[src/rtl/trng_pkg.sv]
// trng_pkg: constants and types shared by the TRNG framer and the
// downstream sample buffer's word detector.
//   HEADER_DEF / SYNC_DEF / IDLE_DEF : default frame words
//   em_state_t                       : emitter state encoding
package trng_pkg;

  localparam logic [31:0] HEADER_DEF = 32'h0000_0071;
  localparam logic [31:0] SYNC_DEF   = 32'h0280_f76b;
  localparam logic [31:0] IDLE_DEF   = 32'h0000_0000;

  typedef enum logic [2:0] {
    EM_IDLE = 3'd0,
    EM_HDR  = 3'd1,
    EM_SYNC = 3'd2,
    EM_PAY  = 3'd3,
    EM_GAP  = 3'd4
  } em_state_t;

endpackage

[src/rtl/trng_health.sv]
// trng_health: repetition-count health test on the raw bit stream plus
// optional Von Neumann debias.
// Ports:
//   clk_trng, rstn  clock, async active-low reset
//   raw_bit         raw entropy bit
//   raw_valid       raw_bit valid this cycle
//   bit_ok          a debiased (or raw, VN_EN=0) bit is offered this cycle
//   bit_val         value of the offered bit
//   trip            run of identical raw bits just reached RCT_LIMIT
module trng_health #(
  parameter bit          VN_EN     = 1'b1,
  parameter int unsigned RCT_LIMIT = 31
) (
  input  logic clk_trng,
  input  logic rstn,
  input  logic raw_bit,
  input  logic raw_valid,
  output logic bit_ok,
  output logic bit_val,
  output logic trip
);

  localparam logic [7:0] RCT_LIM8 = RCT_LIMIT[7:0];

  logic [7:0] run_cnt;
  logic [7:0] run_next;
  logic       prev_bit;
  logic       phase;
  logic       first_bit;

  // A run count of zero means no raw bit has been seen since reset.
  always_comb begin
    run_next = run_cnt;
    if (raw_valid) begin
      if ((run_cnt == 8'd0) || (raw_bit != prev_bit)) begin
        run_next = 8'd1;
      end else if (run_cnt != 8'hFF) begin
        run_next = run_cnt + 8'd1;
      end
    end
  end

  // Fires only on the bit that reaches the limit, not on later bits of the
  // same run (matters when the counter saturates at the limit).
  assign trip = raw_valid && (run_next == RCT_LIM8) && (run_cnt != RCT_LIM8);

  always_ff @(posedge clk_trng or negedge rstn) begin
    if (!rstn) begin
      run_cnt  <= 8'd0;
      prev_bit <= 1'b0;
    end else if (raw_valid) begin
      run_cnt  <= run_next;
      prev_bit <= raw_bit;
    end
  end

  // Pair 10 -> 1, pair 01 -> 0: the output equals the first bit of the pair.
  always_ff @(posedge clk_trng or negedge rstn) begin
    if (!rstn) begin
      phase     <= 1'b0;
      first_bit <= 1'b0;
    end else if (trip) begin
      phase <= 1'b0;
    end else if (raw_valid) begin
      if (!phase) first_bit <= raw_bit;
      phase <= ~phase;
    end
  end

  always_comb begin
    if (VN_EN) begin
      bit_ok  = raw_valid && phase && (first_bit != raw_bit);
      bit_val = first_bit;
    end else begin
      bit_ok  = raw_valid;
      bit_val = raw_bit;
    end
  end

endmodule

[src/rtl/trng_framer.sv]
// trng_framer: packs health-checked entropy bits into 32-bit words and
// emits each word as a HEADER, SYNC, PAYLOAD frame followed by idle gap.
// Ports:
//   clk_trng, rstn  clock, async active-low reset
//   en              frame enable, looked at only while idle
//   raw_bit         raw entropy bit
//   raw_valid       raw_bit valid this cycle
//   err_clr         pulse clearing health_err
//   data_O          framed word stream
//   frame_o         high on HEADER, SYNC and PAYLOAD cycles
//   health_err      sticky repetition-count failure
//   word_cnt        payload words emitted, wrapping
//
// Emitter states:
//   state   | meaning
//   EM_IDLE | stream idle, waiting for a held word and en
//   EM_HDR  | driving HEADER
//   EM_SYNC | driving SYNC
//   EM_PAY  | driving the held word, hold released
//   EM_GAP  | forced idle, gap_cnt counting down
module trng_framer
  import trng_pkg::*;
#(
  parameter bit          VN_EN      = 1'b1,
  parameter int unsigned RCT_LIMIT  = 31,
  parameter int unsigned GAP_CYCLES = 2,
  parameter logic [31:0] HEADER     = HEADER_DEF,
  parameter logic [31:0] SYNC       = SYNC_DEF,
  parameter logic [31:0] IDLE       = IDLE_DEF
) (
  input  logic        clk_trng,
  input  logic        rstn,
  input  logic        en,
  input  logic        raw_bit,
  input  logic        raw_valid,
  input  logic        err_clr,
  output logic [31:0] data_O,
  output logic        frame_o,
  output logic        health_err,
  output logic [15:0] word_cnt
);

  localparam logic [3:0] GAP_LOAD = 4'(GAP_CYCLES - 1);

  logic        bit_ok;
  logic        bit_val;
  logic        trip;
  logic        accept;
  logic [5:0]  bit_cnt;
  logic [31:0] shift_reg;
  logic [31:0] shift_next;
  logic [31:0] hold;
  logic        hold_valid;
  logic        hold_space;
  logic        hold_load;
  logic [31:0] hold_word;
  em_state_t   state;
  logic [3:0]  gap_cnt;

  trng_health #(
    .VN_EN     (VN_EN),
    .RCT_LIMIT (RCT_LIMIT)
  ) u_health (
    .clk_trng  (clk_trng),
    .rstn      (rstn),
    .raw_bit   (raw_bit),
    .raw_valid (raw_valid),
    .bit_ok    (bit_ok),
    .bit_val   (bit_val),
    .trip      (trip)
  );

  assign accept     = bit_ok && !health_err && !trip;
  assign shift_next = {shift_reg[30:0], bit_val};

  // Hold counts as free during the PAYLOAD cycle, so a word finishing on
  // that cycle moves straight in without a bubble.
  assign hold_space = !hold_valid || (state == EM_PAY);
  assign hold_load  = !trip && hold_space &&
                      ((bit_cnt == 6'd32) || (accept && (bit_cnt == 6'd31)));
  assign hold_word  = (bit_cnt == 6'd32) ? shift_reg : shift_next;

  always_ff @(posedge clk_trng or negedge rstn) begin
    if (!rstn) begin
      health_err <= 1'b0;
    end else if (trip) begin
      health_err <= 1'b1;
    end else if (err_clr) begin
      health_err <= 1'b0;
    end
  end

  // bit_cnt == 32 means a complete word is parked in shift_reg waiting for
  // hold; further accepted bits are dropped until it moves.
  always_ff @(posedge clk_trng or negedge rstn) begin
    if (!rstn) begin
      bit_cnt   <= 6'd0;
      shift_reg <= 32'd0;
    end else if (trip) begin
      bit_cnt <= 6'd0;
    end else if (bit_cnt == 6'd32) begin
      if (hold_space) bit_cnt <= 6'd0;
    end else if (accept) begin
      shift_reg <= shift_next;
      if (bit_cnt == 6'd31) begin
        bit_cnt <= hold_space ? 6'd0 : 6'd32;
      end else begin
        bit_cnt <= bit_cnt + 6'd1;
      end
    end
  end

  always_ff @(posedge clk_trng or negedge rstn) begin
    if (!rstn) begin
      hold       <= 32'd0;
      hold_valid <= 1'b0;
    end else if (hold_load) begin
      hold       <= hold_word;
      hold_valid <= 1'b1;
    end else if (state == EM_PAY) begin
      hold_valid <= 1'b0;
    end
  end

  // Outputs are loaded together with the next state so they line up with
  // the state the FSM occupies.
  always_ff @(posedge clk_trng or negedge rstn) begin
    if (!rstn) begin
      state    <= EM_IDLE;
      gap_cnt  <= 4'd0;
      data_O   <= IDLE;
      frame_o  <= 1'b0;
      word_cnt <= 16'd0;
    end else begin
      case (state)
        EM_IDLE: begin
          if (hold_valid && en) begin
            state   <= EM_HDR;
            data_O  <= HEADER;
            frame_o <= 1'b1;
          end else begin
            data_O  <= IDLE;
            frame_o <= 1'b0;
          end
        end
        EM_HDR: begin
          state   <= EM_SYNC;
          data_O  <= SYNC;
          frame_o <= 1'b1;
        end
        EM_SYNC: begin
          state    <= EM_PAY;
          data_O   <= hold;
          frame_o  <= 1'b1;
          word_cnt <= word_cnt + 16'd1;
        end
        EM_PAY: begin
          state   <= EM_GAP;
          gap_cnt <= GAP_LOAD;
          data_O  <= IDLE;
          frame_o <= 1'b0;
        end
        EM_GAP: begin
          data_O  <= IDLE;
          frame_o <= 1'b0;
          if (gap_cnt == 4'd0) begin
            state <= EM_IDLE;
          end else begin
            gap_cnt <= gap_cnt - 4'd1;
          end
        end
        default: begin
          state   <= EM_IDLE;
          data_O  <= IDLE;
          frame_o <= 1'b0;
        end
      endcase
    end
  end

endmodule

[config.mk]
export PLATFORM = asap7
export DESIGN_NAME = trng_framer
export DESIGN_NICKNAME = d
export VERILOG_FILES = /design/src/rtl/trng_pkg.sv /design/src/rtl/trng_health.sv /design/src/rtl/trng_framer.sv
export SDC_FILE = /design/constraint.sdc
export NUM_CORES = 1
export LEC_CHECK = 0
export BUFFER_PORTS_ARGS = -buffer_cell BUFx3_ASAP7_75t_R
export CAP_MARGIN = 20
export CORE_MARGIN = 2
export CORE_UTILIZATION = 60
export CORNER = TC
export CTS_CLUSTER_SIZE = 8
export DETAILED_ROUTE_END_ITERATION = 12
export HOLD_SLACK_MARGIN = 10.0
export PLACE_DENSITY = 0.86
export SLEW_MARGIN = 20
export SYNTH_ARGS = -nofsm -noshare
export SYNTH_HDL_FRONTEND = slang
export SYNTH_SLANG_ARGS = --single-unit
[constraint.sdc]
# times in ps, capacitances in fF
create_clock -name clk_trng -period 680 [get_ports clk_trng]
set_input_delay 34 -clock clk_trng [delete_from_list [all_inputs] [get_ports clk_trng]]
set_output_delay 34 -clock clk_trng [all_outputs]
set_load 2 [all_outputs]
==> impl_metrics.ini, run 1 <==
[sta]
worst_slew_pin_slew_ps = 222
finalHoldViolCount = 0
slew_headroom_pct = 30.5
min_period_ps = 442
maxSlewViolCount = 0
setup_tns_ps = 0
setup_viol = 0
fin_crit_sh_pct = 65.1
fmax_ghz = 2.26
rsz0062_at_grt = false
skew_ps = 6.41
finalWorstSetupSlack_ps = 238

[route]
routedWlPerCell_um = 1.85
drtPass1Iterations = 3
drtIter0Drc = 210
drt-total-wl_um = 1710
ant_nets = 0
viasPerCell = 6.90
via_count = 6387
drc = 0

[final_layout]
stdcell_area_um2 = 118
n_antenna_cell = 0
finalNonFillerCells = 926
syn2layout_area_growth_pct = 16.1
fin_util_pct = 71.9
drive_above_1_share_pct = 23.1
nets = 825

[worst_setup_path]
path_class = reg -> reg
reg2reg_slack_ps = 238
cp_max_fo = 39
crit_chain = OR4x1 > OA21x2 > AO21x1 > OR4x1 > OR3x1 > BUFx3 > AOI22x1
cpPeakStageDelay_ps = 87
crit_path_start_kind = register
required_ps = 735
end_kind = register
cpMaxStageDelayCell = DFFASRHQNx1
path_common_cell = OR4x1
cp.arrival_ps = 497

[floorplan]
fp.dieArea_um2 = 289
die_w_um = 17.0
num_io_pins = 56
die_y_um = 17.0
coreArea_um2 = 164
num_rows = 47
start_util_pct = 62.0

[clock_tree]
clock_sinks = 139
cts_buffer_depth = 2
cts_setup_buffers = 0
ctsHtreeMaxLevel = 4
cts-root-buf = BUFx4
clk_pin_slew_ps = 15
cts_tree = done
cts_buffers = 17
clk_latency_ps = 84

[placement]
placedCellCount = 878
hpwl_um = 1170
port_buffers = 55
dpl_worst_slack_ps = 247
gp_routability_congestion = 0.554
placed_area_um2 = 111

[yosys]
avgSynthCellArea_um2 = 0.160
syn_inst = 634
async_flop_share_pct = 100
synth-seq-area-share_pct = 51.9
synthFlopType = DFFASRHQNx1
synth_warnings = 1
synth_cell_types = 32
synth_area_um2 = 102
ys_ff_latch = 139

[global_routing]
grt_pass1_vias = 5848
grt_pass1_wl_um = 2860
grt_max_degree = 67
grt.total_usage_pct = 7.42
grt-ovfl-total = 0

[status]
status = finished, final reports clean

[power]
ir_drop_mv = 2.74
leakage_nw = 87.6
p_per_area_mw_per_mm2 = 7800

[run]
max_cap_violations = 0

[worst_hold_path]
hp-class = in -> async
[path summary, 6_finish.rpt]
| kind | depth (start not counted) | startpoint | end |
|---|---|---|---|
| max | 7 | u_health.run_cnt[4]$_DFFE_PN0P_ | shift_reg[4]$_DFFE_PN0P_ |
| min | 4 | rstn | hold[1]$_DFFE_PN0P_ |
| max reg2reg | 7 | u_health.run_cnt[4]$_DFFE_PN0P_ | shift_reg[4]$_DFFE_PN0P_ |
| min reg2reg | 1 | hold[23]$_DFFE_PN0P_ | data_O[23]$_DFF_PN0_ |
| max in group asynchronous | 5 | rstn | shift_reg[4]$_DFFE_PN0P_ |
| min in group clk_trng | 4 | raw_valid | u_health.run_cnt[3]$_DFFE_PN0P_ |
[cells by family (layout without fill, tap and decap cells)]
family          after synthesis  count (layout)  share of synthesized area, %
other cells                   1             139                        0.0431
buf+inv                     118             178                          7.31
compound gates              155             155                          20.0
simple gates                205             205                          18.3
xor+xnor                     16              16                          2.53
flops                       139             139                          51.9
[power breakdown]
part	switching, mW	leakage, nW	total [mW]	internal, mW
Sequential	0.0682	24.6	0.403	0.334
Combinational	0.145	55.3	0.273	0.127
Clock	0.0954	7.73	0.243	0.148
[synth_stat cells (17+ instances only)]
library cell	instances	share of area [%]
BUFx2	29	2.1
INVx1	68	2.9
AND3x1	44	3.8
DFFASRHQNx1	139	52
AND2x2	40	3.4
OAI21x1	17	2.0
NOR2x1	28	2.4
OAI22x1	37	5.3
NAND2x1	47	4.1
AOI21x1	36	4.1
AOI22x1	33	4.7
[cell type report]
| class | instances | area, um2 |
|---|---|---|
| Clock buffer | 25 | 4.78 |
| Clock inverter | 7 | 0.598 |
| Fill cell | 776 | 46.0 |
| Inverter | 68 | 2.97 |
| Multi-Input combinational cell | 376 | 41.3 |
| Sequential cell | 139 | 52.7 |
| Tap cell | 94 | 2.74 |
| Tie cell | 139 | 6.08 |
| Timing Repair Buffer | 78 | 6.60 |
[worst max-delay path: cells and delay by family (launching register included)]
family	cells	cell delay (ps)
flops	1	87
compound gates	3	96
buf+inv	1	52
simple gates	3	145
[timing repair]
item | 4_1_cts | 5_1_grt
hold buffers | 16 | 0
gates resized for setup | 0 | 0
hold endpoints to repair | 88 | 0
[metal layers]
layer / wire length [um] / share of wire [%] / GRT usage, %
M7: 0 / 0 / 0
M6: 0 / 0 / 0
M5: 33 / 1.9 / 1.61
M4: 148 / 8.6 / 1.98
M3: 908 / 53 / 15.4
M2: 623 / 36 / 17.2
[layout by cell type (no fill, tap or decap), drive strengths merged, types with 3 or more instances in the layout]
master,netlist,layout
DFFASRHQN,139,139
TIEHI,1,139
BUF,50,103
INV,68,75
NAND2,47,47
AND3,44,44
AND2,40,40
OAI22,37,37
AOI21,36,36
AOI22,33,33
NOR2,28,28
OAI21,17,17
XNOR2,16,16
OR3,14,14
OR2,11,11
AO21,11,11
OA21,9,9
OR4,7,7
AND4,6,6
OR5,4,4
NAND3,3,3
[through the flow]
| step | total power [mW] | hold slack, ps |
|---|---|---|
| floorplan | 0.603 | 12.8 |
| global placement | 0.671 | 45.6 |
| detailed placement | 0.680 | 46.1 |
| CTS | 0.922 | 12.1 |
| global route | 0.948 | 10.4 |
| finish | 0.919 | 12.0 |
No activity file was read; power rests on OpenSTA's default activity.
==> run 2, diff against run 1 <==
Settings changed: ABC_AREA from default to 1.
Clock period 680 ps to 433 ps, I/O delays scaled along.
==> run 2 against run 1 <==
Net effect: critical path depth grew 4; critical path type unchanged; maximum frequency grew 8.0%; register-to-register slack lost 210 ps; first-iteration DRC count shrank 43%; core utilization grew 0.88 points; sequential share of layout area shrank 3.9 points; largest power group unchanged.
==> impl_metrics.ini, run 2 <==
[status]
status = finished, final reports clean

[worst_setup_path]
path_common_cell = NAND2x1
cp_max_fo = 30
path_class = reg -> reg
worst_r2r_path_depth = 11
required_ps = 496
cpMaxStageDelayCell = DFFASRHQNx1
cpPeakStageDelay_ps = 82
crit_chain = NAND2x1 > NOR3x1 > AND2x2 > OAI21x1 > OAI21x1 > NAND2x1 > NOR2x1 > AOI21x1 > BUFx6f > NAND2x1 > NAND2x1
cp.arrival_ps = 472
end_kind = register
crit_path_start_kind = register

[sta]
fmax_ghz = 2.44
skew_ps = 5.50
rsz0062_at_grt = false
finalWorstSetupSlack_ps = 23.4
finalHoldViolCount = 0
setup_viol = 0
fin_crit_sh_pct = 94.6
worst_slew_pin_slew_ps = 199
min_period_ps = 410
maxSlewViolCount = 0
setup_tns_ps = 0
holdWs_ps = 14.4
slew_headroom_pct = 37.8

[run]
max_cap_violations = 0

[placement]
placedCellCount = 1063
hpwl_um = 1220
dpl_worst_slack_ps = 27.4
placed_area_um2 = 121
gp_routability_congestion = 0.532
port_buffers = 55

[clock_tree]
cts-root-buf = BUFx4
clock_sinks = 139
cts_setup_buffers = 0
clk_latency_ps = 84
cts_hold_buf = 19
ctsHtreeMaxLevel = 4
cts_buffer_depth = 2
cts_buffers = 17
cts_tree = done
clk_pin_slew_ps = 16

[yosys]
ys_ff_latch = 139
yosys-top-cells-count = 155 x NAND2x1, 151 x INVx1, 139 x DFFASRHQNx1
yosys-top-cells-area = DFFASRHQNx1 48%, NAND2x1 12%, OAI21x1 8.2%
syn_inst = 793
yosysMostFrequentCell = NAND2x1
synthFlopType = DFFASRHQNx1
synth_warnings = 1
synth_fa_ha_area_share_pct = 0
synth_cell_types = 27
synthSimpleGateAreaFrac_pct = 24.8
async_flop_share_pct = 100
avgSynthCellArea_um2 = 0.137
synth_top_cell_area_share_pct = 48.5
synth_compound_area_share_pct = 15.7
yosysTopAreaCell = DFFASRHQNx1
synth_comb_area_leader = simple AND/OR/NAND/NOR gates
synth-seq-area-share_pct = 48.5
synth_area_um2 = 109
synth-xor-area-share_pct = 2.21

[global_routing]
grt.total_usage_pct = 7.12
grt_max_degree = 76
grt_pass1_wl_um = 2890
grt-ovfl-total = 0
grt_pass1_vias = 6138

[route]
drc = 0
drt-total-wl_um = 1690
via_count = 6747
ant_nets = 0
routedWlPerCell_um = 1.52
drtPass1Iterations = 3
viasPerCell = 6.05
drtIter0Drc = 119

[floorplan]
coreArea_um2 = 177
num_io_pins = 56
fp.dieArea_um2 = 305
die_y_um = 17.5
start_util_pct = 61.4
num_rows = 49
die_w_um = 17.5

[final_layout]
finalNonFillerCells = 1115
syn2layout_area_growth_pct = 18.7
mostFrequentLayoutCells = 155 x NAND2x1, 151 x INVx1, 139 x DFFASRHQNx1, 139 x TIEHIx1, 76 x OAI21x1
stdcell_area_um2 = 129
nets = 1010
drive_above_1_share_pct = 18.2
final_common_cell = NAND2x1
fin_util_pct = 72.8
n_antenna_cell = 0

[power]
p_per_area_mw_per_mm2 = 8270
ir_drop_mv = 3.02
leakage_nw = 94.2
power_mw = 1.07

[worst_hold_path]
min_path_cells = 5
hp-class = in -> reg
## run 2: cell type report
type | count | area [um2]
repair buffers | 86 | 8.05
tie cells | 139 | 6.08
multi-input cells | 466 | 46.4
clock inverters | 13 | 2.35
well taps | 98 | 2.86
fillers | 828 | 48.2
flip-flops and latches | 139 | 52.7
inverters | 155 | 6.87
clock buffers | 19 | 3.72
## run 2: per-layer routing
metal	vias to the layer above	routed length, um	share of wire [%]	global-route usage [%]
M1	2683	-	-	-
M2	3689	645	38	16.7
M3	337	864	51	14.4
M4	38	146	8.6	1.98
M5	0	34	2.0	1.65
M6	0	0	0	0
M7	-	0	0	0
## run 2: report_power, final
part,total [mW],switching (mW),internal (mW)
registers,0.374,0.0394,0.334
clock network,0.364,0.170,0.194
logic,0.329,0.194,0.135
## run 2: worst paths after layout
kind / from / to / slack [ps]
setup / recovery: u_health.run_cnt[0]$_DFFE_PN0P_ / hold[20]$_DFFE_PN0P_ / 23
min in group asynchronous: rstn / word_cnt[5]$_DFFE_PN0P_ / 26
max in group asynchronous: rstn / shift_reg[15]$_DFFE_PN0P_ / 339
hold reg to reg: gap_cnt[0]$_DFFE_PN0P_ / gap_cnt[0]$_DFFE_PN0P_ / 60
hold / removal: raw_valid / u_health.run_cnt[1]$_DFFE_PN0P_ / 14
setup reg to reg: u_health.run_cnt[0]$_DFFE_PN0P_ / hold[20]$_DFFE_PN0P_ / 23
## run 2: cells by family after synthesis
logic type / Yosys count
and+or+nand+nor: 290
buffers and inverters: 187
AOI/OAI and AO/OA: 161
other: 1
DFF: 139
xor gates and xnor gates: 15
## run 2: critical path, delay by kind of cell, from the launching register on
kind,cells,cell delay [ps]
simple gates,7,160
compound gates,3,88
flops,1,82
buf+inv,1,41
